### src/rtl/smm_pkg.sv
// Shared definitions for the 4x4 Strassen multiplier stream adapter.
//   BLOCKSIZE / BUSWIDTH / N_ELEMS : geometry of the SMM1 bus layout for the default width.
//   smm_state_e                    : adapter FSM encoding.
//   elem_lsb(r, c, dw)             : LSB of element (r,c) inside a row-major packed bus.
package smm_pkg;

    localparam int unsigned DW        = 32;
    localparam int unsigned BLOCKSIZE = 4 * DW;
    localparam int unsigned BUSWIDTH  = 16 * DW;
    localparam int unsigned N_ELEMS   = 16;

    typedef enum logic [1:0] {
        StFill  = 2'd0,
        StLoad  = 2'd1,
        StWait  = 2'd2,
        StDrain = 2'd3
    } smm_state_e;

    function automatic int unsigned elem_lsb(input int unsigned r, input int unsigned c,
                                             input int unsigned dw = DW);
        return (4 * r + c) * dw;
    endfunction

endpackage

### src/rtl/smm_elem_serializer.sv
// Captures a packed bus of NElems elements and streams them out, element 0 first.
//   clk_i, rst_i     : clock, synchronous active-high reset
//   load_i           : capture bus_i and start streaming (restarts at element 0)
//   bus_i            : packed elements, element k at bits [k*DataWidth +: DataWidth]
//   valid_o/ready_i  : output handshake
//   data_o           : current element, stable while stalled
//   last_o           : high with the final element
module smm_elem_serializer
    import smm_pkg::*;
#(
    parameter int unsigned DataWidth = 32,
    parameter int unsigned NElems    = N_ELEMS
) (
    input  logic                        clk_i,
    input  logic                        rst_i,
    input  logic                        load_i,
    input  logic [NElems*DataWidth-1:0] bus_i,
    output logic                        valid_o,
    input  logic                        ready_i,
    output logic [DataWidth-1:0]        data_o,
    output logic                        last_o
);

    localparam int unsigned IdxW = (NElems > 1) ? $clog2(NElems) : 1;

    logic [DataWidth-1:0] buf_q [NElems];
    logic [IdxW-1:0]      k_q, k_d;
    logic                 valid_q, valid_d;
    logic                 at_last;

    assign at_last = (k_q == IdxW'(NElems - 1));

    always_comb begin
        k_d     = k_q;
        valid_d = valid_q;
        if (load_i) begin
            k_d     = '0;
            valid_d = 1'b1;
        end else if (valid_q && ready_i) begin
            if (at_last) begin
                k_d     = '0;
                valid_d = 1'b0;
            end else begin
                k_d = k_q + 1'b1;
            end
        end
    end

    always_ff @(posedge clk_i) begin
        if (rst_i) begin
            for (int i = 0; i < int'(NElems); i++) buf_q[i] <= '0;
            k_q     <= '0;
            valid_q <= 1'b0;
        end else begin
            if (load_i) begin
                for (int i = 0; i < int'(NElems); i++) begin
                    buf_q[i] <= bus_i[i*DataWidth +: DataWidth];
                end
            end
            k_q     <= k_d;
            valid_q <= valid_d;
        end
    end

    assign valid_o = valid_q;
    assign data_o  = buf_q[k_q];
    assign last_o  = valid_q && at_last;

endmodule

### src/rtl/smm_stream_adapter.sv
// Streaming front/back end for the 4x4 Strassen multiplier (SMM1 bus layout).
// Collects 16 A then 16 B elements, pulses mm_load, waits MULT_LATENCY cycles,
// captures mm_C and streams its 16 elements out in row-major order.
//   clk, rst                       : clock, synchronous active-high reset
//   sel_in                         : mode, sampled with the first A element
//   in_valid/in_ready/in_data      : element input stream
//   mm_A, mm_B, mm_load, mm_sel    : multiplier operands, start pulse and mode
//   mm_C                           : multiplier result bus
//   out_valid/out_ready/out_data   : element output stream, out_last on element 15
//   busy                           : high outside FILL
module smm_stream_adapter
    import smm_pkg::*;
#(
    parameter int unsigned DATAWIDTH    = 32,
    parameter int unsigned MULT_LATENCY = 6
) (
    input  logic                          clk,
    input  logic                          rst,
    input  logic                          sel_in,
    input  logic                          in_valid,
    output logic                          in_ready,
    input  logic [DATAWIDTH-1:0]          in_data,
    output logic [N_ELEMS*DATAWIDTH-1:0]  mm_A,
    output logic [N_ELEMS*DATAWIDTH-1:0]  mm_B,
    output logic                          mm_load,
    output logic                          mm_sel,
    input  logic [N_ELEMS*DATAWIDTH-1:0]  mm_C,
    output logic                          out_valid,
    input  logic                          out_ready,
    output logic [DATAWIDTH-1:0]          out_data,
    output logic                          out_last,
    output logic                          busy
);

    localparam int unsigned CntW = $clog2(MULT_LATENCY + 1);

    smm_state_e           state_q, state_d;
    logic [4:0]           idx_q, idx_d;
    logic [CntW-1:0]      cnt_q, cnt_d;
    logic [DATAWIDTH-1:0] a_q [N_ELEMS];
    logic [DATAWIDTH-1:0] b_q [N_ELEMS];
    logic                 sel_q;
    logic                 xfer;
    logic                 capture;

    always_comb begin
        state_d  = state_q;
        idx_d    = idx_q;
        cnt_d    = cnt_q;
        in_ready = 1'b0;
        mm_load  = 1'b0;
        capture  = 1'b0;
        unique case (state_q)
            StFill: begin
                in_ready = 1'b1;
                if (in_valid) begin
                    idx_d = idx_q + 5'd1;
                    if (idx_q == 5'd31) state_d = StLoad;
                end
            end
            StLoad: begin
                mm_load = 1'b1;
                // The LOAD cycle itself is count 1 of the latency.
                cnt_d   = CntW'(1);
                state_d = StWait;
            end
            StWait: begin
                if (cnt_q == CntW'(MULT_LATENCY)) begin
                    capture = 1'b1;
                    cnt_d   = '0;
                    state_d = StDrain;
                end else begin
                    cnt_d = cnt_q + 1'b1;
                end
            end
            StDrain: begin
                if (out_valid && out_ready && out_last) state_d = StFill;
            end
            default: state_d = StFill;
        endcase
    end

    assign xfer = in_valid && in_ready;

    always_ff @(posedge clk) begin
        if (rst) begin
            state_q <= StFill;
            idx_q   <= '0;
            cnt_q   <= '0;
            sel_q   <= 1'b0;
            for (int i = 0; i < int'(N_ELEMS); i++) begin
                a_q[i] <= '0;
                b_q[i] <= '0;
            end
        end else begin
            state_q <= state_d;
            idx_q   <= idx_d;
            cnt_q   <= cnt_d;
            if (xfer) begin
                // idx bit 4 selects B (second half of the input stream).
                if (!idx_q[4]) a_q[idx_q[3:0]] <= in_data;
                else            b_q[idx_q[3:0]] <= in_data;
                if (idx_q == 5'd0) sel_q <= sel_in;
            end
        end
    end

    always_comb begin
        mm_A = '0;
        mm_B = '0;
        for (int i = 0; i < int'(N_ELEMS); i++) begin
            mm_A[elem_lsb(i / 4, i % 4, DATAWIDTH) +: DATAWIDTH] = a_q[i];
            mm_B[elem_lsb(i / 4, i % 4, DATAWIDTH) +: DATAWIDTH] = b_q[i];
        end
    end

    assign mm_sel = sel_q;
    assign busy   = (state_q != StFill);

    smm_elem_serializer #(
        .DataWidth (DATAWIDTH),
        .NElems    (N_ELEMS)
    ) u_out_ser (
        .clk_i   (clk),
        .rst_i   (rst),
        .load_i  (capture),
        .bus_i   (mm_C),
        .valid_o (out_valid),
        .ready_i (out_ready),
        .data_o  (out_data),
        .last_o  (out_last)
    );

endmodule

### config.mk
export PLATFORM = asap7
export DESIGN_NAME = smm_stream_adapter
export DESIGN_NICKNAME = d
export VERILOG_FILES = /design/src/rtl/smm_pkg.sv /design/src/rtl/smm_elem_serializer.sv /design/src/rtl/smm_stream_adapter.sv
export SDC_FILE = /design/constraint.sdc
export NUM_CORES = 2
export LEC_CHECK = 0
export BUFFER_PORTS_ARGS = -buffer_cell BUFx2_ASAP7_75t_R
export CELL_PAD_IN_SITES_DETAIL_PLACEMENT = 0
export CELL_PAD_IN_SITES_GLOBAL_PLACEMENT = 1
export CORE_AREA = 2 2 53.6 53.8
export CORNER = BC
export DETAILED_ROUTE_END_ITERATION = 16
export DIE_AREA = 0 0 55.6 55.8
export PLACE_DENSITY = 0.72
export SYNTH_ARGS = -nofsm -noshare
export SYNTH_HDL_FRONTEND = slang
export SYNTH_SLANG_ARGS = --single-unit
### constraint.sdc
# times in ps, capacitances in fF
create_clock -name clk -period 370 [get_ports clk]
set_input_delay 92.5 -clock clk [delete_from_list [all_inputs] [get_ports clk]]
set_output_delay 92.5 -clock clk [all_outputs]
set_load 5 [all_outputs]
### After elaboration in Yosys (flattened, before gate mapping)

Memory sizes are Yosys's and may differ from the RTL's. A register that Yosys moved wholly into a read port is not among the register bits.
Cells that the tools add are included.

* equal/unequal tests: 10
* $add $sub $neg: 3
* reductions and logical operators: 17
* multiplexer cells: 52
* bitwise gates (word level): 16

Operator list (count)
* $mux 32: 18
* $reduce_or 32->1: 2
* $mux 1: 22
* $mux 4: 5
* $or 1x1->1: 16
* $mux 2: 4
* $ne 2x2->1 const B: 4
* $pmux 2 s4: 1
* $reduce_bool 2->1: 4
* $pmux 3 s2: 1
* $reduce_and 2->1: 3
* $add 5x1->5 const B: 1
* $eq 5x5->1 const B: 1
* $logic_not 5->1: 1
* $add 4x1->4 const B: 1
* $eq 2x2->1 const B: 2
* $eq 4x4->1 const B: 1
* $logic_and 1x1->1: 4
* $reduce_and 4->1: 1
* $add 3x1->3 const B: 1
* $eq 3x3->1 const B: 1
* $mux 3: 1
* $eq 2x1->1 const B: 1
* $logic_not 2->1: 1
* $reduce_or 2->1: 1

* output and inout bits: 1062
* word-level logic and storage cells: 107
* bits of input ports: 549
* RAM bits: 1536
* register bits after elaboration: 16
* memories: 3

Memories
* a_q: words 16, bits a word 32, rd ports 16, clocked after Yosys merged registers in 0, write ports 16, RTL line smm_stream_adapter.sv:40 `logic [DATAWIDTH-1:0] a_q [N_ELEMS];`
* b_q: words 16, bits a word 32, rd ports 16, clocked after Yosys merged registers in 0, write ports 16, RTL line smm_stream_adapter.sv:41 `logic [DATAWIDTH-1:0] b_q [N_ELEMS];`
* u_out_ser.buf_q: words 16, bits a word 32, rd ports 1, clocked after Yosys merged registers in 1, write ports 16, RTL line smm_elem_serializer.sv:26 `logic [DataWidth-1:0] buf_q [NElems];`

### Logic depth before layout (Yosys ltp)

* depth after elaboration: 8
* mapped depth: 8

### Modules after synthesis

From an unflattened synthesis, not the netlist that was laid out.

* cells, all modules: 7948
* area, all modules: 1002.098 sq um

By module, submodules not included
* smm_stream_adapter: area an instance 646.477 sq um, cells an instance 5246, sequential area each 301.806 sq um, instances 1
* smm_elem_serializer: area an instance 355.621 sq um, cells an instance 2702, sequential area each 151.924 sq um, instances 1

### Least setup slack after synthesis

OpenSTA, ideal clock, no wires.

* path type: register to output
* start: reg (tool-made name)
* end: out out_data[13]
* slack: 91.2 ps
* data arrival time: 186.3 ps
* cell stages (with the launch flop): 8
* data required time: 277.5 ps
* buffers on the path: 3
* cells stage by stage: DFFHQNx1 BUFx2 BUFx2 BUFx2 NAND2x1 OA211x2 OA33x2 AND2x2

RTL lines
* to (decl): RTL line smm_stream_adapter.sv:30 `output logic [DATAWIDTH-1:0] out_data,`

==> impl_results.md <==
* Clock Path Buffers at 3
* Worst Hold Class: input pin to flop
* WL final at 38800 µm
* Syn_area_per_cell at 0.135 µm²
* Max Clock Skew at 15.6 ps
* Period Utilization, post-route at 112%
* DR top layer: M6
* Placed cell area at 1010 µm²
* Largest net degree at the start of global routing at 118
* Post-synth ARST share at 0%
* Number of global-route vias before repair at ~62k
* Leak Pwr at 735 nW
* Nets@finish at 8763
* Clock root cell: BUFx16f
* Setup TNS Final at -954 ps
* M3 Wirelength at 17500 µm
* Leading area contributor after synthesis: DFFHQNx1
* Total track usage at between 10% and 20%
* Inserted Diodes at 0
* Reg-to-reg startpoint: state_q[1]
* Worst-Margin Slew at 337 ps
* Worst endpoint required time at 278 ps
* Drt pass-1 iters at 5
* Post-Route Utilization at 40.8%
* Initial DRC Count at ~2.3k
* Routed length on M4 at 6400 µm
* PD cells at 12000 nW/µm²
* Area Growth Syn to Fin at 19.4%
* Tmin final at 413 ps
* First-pass GRT wire length at 50000 µm
* Yosys cell types at 34
* Yosys reg bits at roughly 1.6k
* Worst setup margin at -42.8 ps
* Share of the synthesized area in the top cell type at 50.0%
* Reg clk slew, reported paths at 19 ps
* Vias after detailed routing at between 70k and 80k
* Post-synthesis net count at ~7.3k
* CTS buffer count at 82
* GRT Residual Overflow at 0
* Crit end category: primary output
* TritonCTS sink count at 1556
* Place WS at about 24 ps
* Failing checks: max-slew violations, negative setup slack
* Sequential area share after synthesis at 50.0%
* DIE AREA at 3100 µm²
* DR WL/cell at 4.39 µm
* Port bufs at 1610
* CP Class: flop to primary output
* Post-synth top cells: DFFHQNx1 (1556), INVx1 (1554), AO22x1 (577)
* Ys Warns at 1
* Post-synth top flop: DFFHQNx1
* Worst hold slack at 18.5 ps
* Worst skew pair latency at between 80 and 90 ps
* FMAX at 2.42 GHz
* Worst relative slew slack at -5.18%
* Status: finished, violations left
* Overall Power at about 13 mW
* # DRC at 0
* Total of max-cap violations at 0
* Cell Area, Synth at between 900 and 1000 µm²
* Row Count at 191
* Final HPWL DP at about 29000 µm
* Htree depth at 3
* Final Hold Viols at 0
* Critical Path AT at 320 ps
* Top Ports at 1611
* RePlAce Congestion at around 0.64
* VDD IR max at 6990 µV
* Die Height at 55.8 µm
* Post-Syn Instances at 6719
* CP Max Fanout at 30
* Placed Cells at approximately 8.4k
* Initial core utilization at 34.2%
* Hold wc startpoint: mm_C[323]
* Fraction of layout cells with a size suffix above 1 at 36.9%
* Die width at 55.6 µm
* Cell area after layout at 1080 µm²
* Pins over their slew limit at 19
* M2 wire length at 12500 µm
* Core Area at ~2700 µm²
* Most common cell in the netlist: DFFHQNx1
* Layout Cells excl Fill at between 8k and 9k
* CTS tree: done
* Final setup viols at 32
* Vias per cell at 8.56
* Unrepaired setup endpoints after global routing: yes
* Crit start category: flop
* Top cells by area, synth: DFFHQNx1 (50%), AO22x1 (8.3%), INVx1 (7.5%)
* Post-DRT Antenna Nets at 0
==> worst max-delay path, cell delays in order (launching register included) <==
cell	delay [ps]
DFFHQNx3	55
BUFx10	25
BUFx16f	24
OA211x2	36
OA33x2	28
AND2x2	17
BUFx2	19
==> where the power goes <==
part / internal, mW / total (mW) / switching (mW)
clock: 3.56 / 6.01 / 2.45
sequential: 6.36 / 6.37 / 0.00954
combinational: 0.215 / 0.632 / 0.417
total: 10.1 / 13.0 / 2.88
==> kinds of logic (layout without fill, tap and decap cells) <==
kind of cell | after synthesis | count (layout) | share of synthesized area, %
adders and majority gates | 1 | 1 | 0.0145
and+or+nand+nor | 704 | 704 | 6.94
AOI/OAI and AO/OA | 2258 | 2258 | 29.4
DFF | 1556 | 1556 | 50.0
xor gates and xnor gates | 3 | 3 | 0.0530
buffers and inverters | 2197 | 3754 | 13.6
==> repair_timing <==
| item | in CTS | in global routing |
|---|---|---|
| hold buffers | 208 | 0 |
| endpoints found under the setup margin | 32 | 32 |
| pin swaps | 43 | 39 |
| hold endpoints to repair | 208 | 0 |
| resized for setup | 161 | 45 |
| setup buffers | 18 | 8 |
| cloned | 20 | 8 |
==> registers in the layout (all words and copies together), names as in the netlist, named ones only <==
register	cells
b_q	512
a_q	512
mm_sel	1
u_out_ser.buf_q	512
cnt_q	3
u_out_ser.k_q	4
u_out_ser.valid_o	1
idx_q	5
state_q	2
==> path summary, 6_finish.rpt <==
kind | end | slack (ps) | cells past startpoint
max | out_data[11] | -43 | 6
min | u_out_ser.buf_q[10][3] | 19 | 2
max reg2reg | u_out_ser.buf_q[12][14] | 50 | 6
min reg2reg | flop | 45 | 2
==> metal layers <==
layer | global-route usage (%) | up-vias
M1 | - | 25600
M2 | 28.6 | 41500
M3 | 27.3 | 7229
M4 | 8.35 | 1437
M5 | 4.72 | 20
M6 | 0.108 | 0
M7 | 0 | -
==> area by class of cell <==
class	count	area (µm²)
sequential	1556	454
fill	12600	1570
timing repair buffer	2054	165
multi-input combinational	2966	333
inverter	1554	68.0
tap	575	16.8
clock buffer	126	43.5
clock inverter	20	3.75
==> placed cells by master, fill, tap and decap left out, types with 3 or more instances in the layout <==
| cell | synthesis | routed |
|---|---|---|
| OR3x1 | 10 | 10 |
| BUFx6f | 64 | 79 |
| OR4x2 | 0 | 3 |
| DFFHQNx2 | 0 | 3 |
| OA33x2 | 64 | 64 |
| BUFx12f | 5 | 22 |
| BUFx16f | 0 | 17 |
| AND2x2 | 75 | 54 |
| AO21x2 | 40 | 40 |
| DFFHQNx1 | 1556 | 1552 |
| AOI211x1 | 32 | 32 |
| OR3x2 | 10 | 10 |
| NAND2x1 | 268 | 258 |
| INVx6 | 0 | 3 |
| BUFx24 | 0 | 81 |
| AOI21x1 | 3 | 3 |
| BUFx8 | 0 | 4 |
| AND2x4 | 0 | 20 |
| AO32x1 | 480 | 480 |
| AND3x1 | 201 | 201 |
| INVx1 | 1554 | 1552 |
| BUFx3 | 62 | 134 |
| NOR2x1 | 104 | 103 |
| NAND2x2 | 4 | 14 |
| AND3x4 | 4 | 4 |
| AO22x1 | 577 | 577 |
| BUFx12 | 0 | 14 |
| OR4x1 | 6 | 3 |
| BUFx4f | 27 | 23 |
| AO21x1 | 93 | 93 |
| OAI21x1 | 354 | 354 |
| INVx3 | 0 | 10 |
| AND4x1 | 5 | 3 |
| OA21x2 | 356 | 356 |
| OR5x2 | 0 | 8 |
| INVx5 | 0 | 3 |
| BUFx2 | 458 | 1801 |
| OA211x2 | 259 | 259 |
| OR2x2 | 6 | 6 |
| BUFx10 | 0 | 3 |
Note: power is estimated with default switching activity, not from simulation.
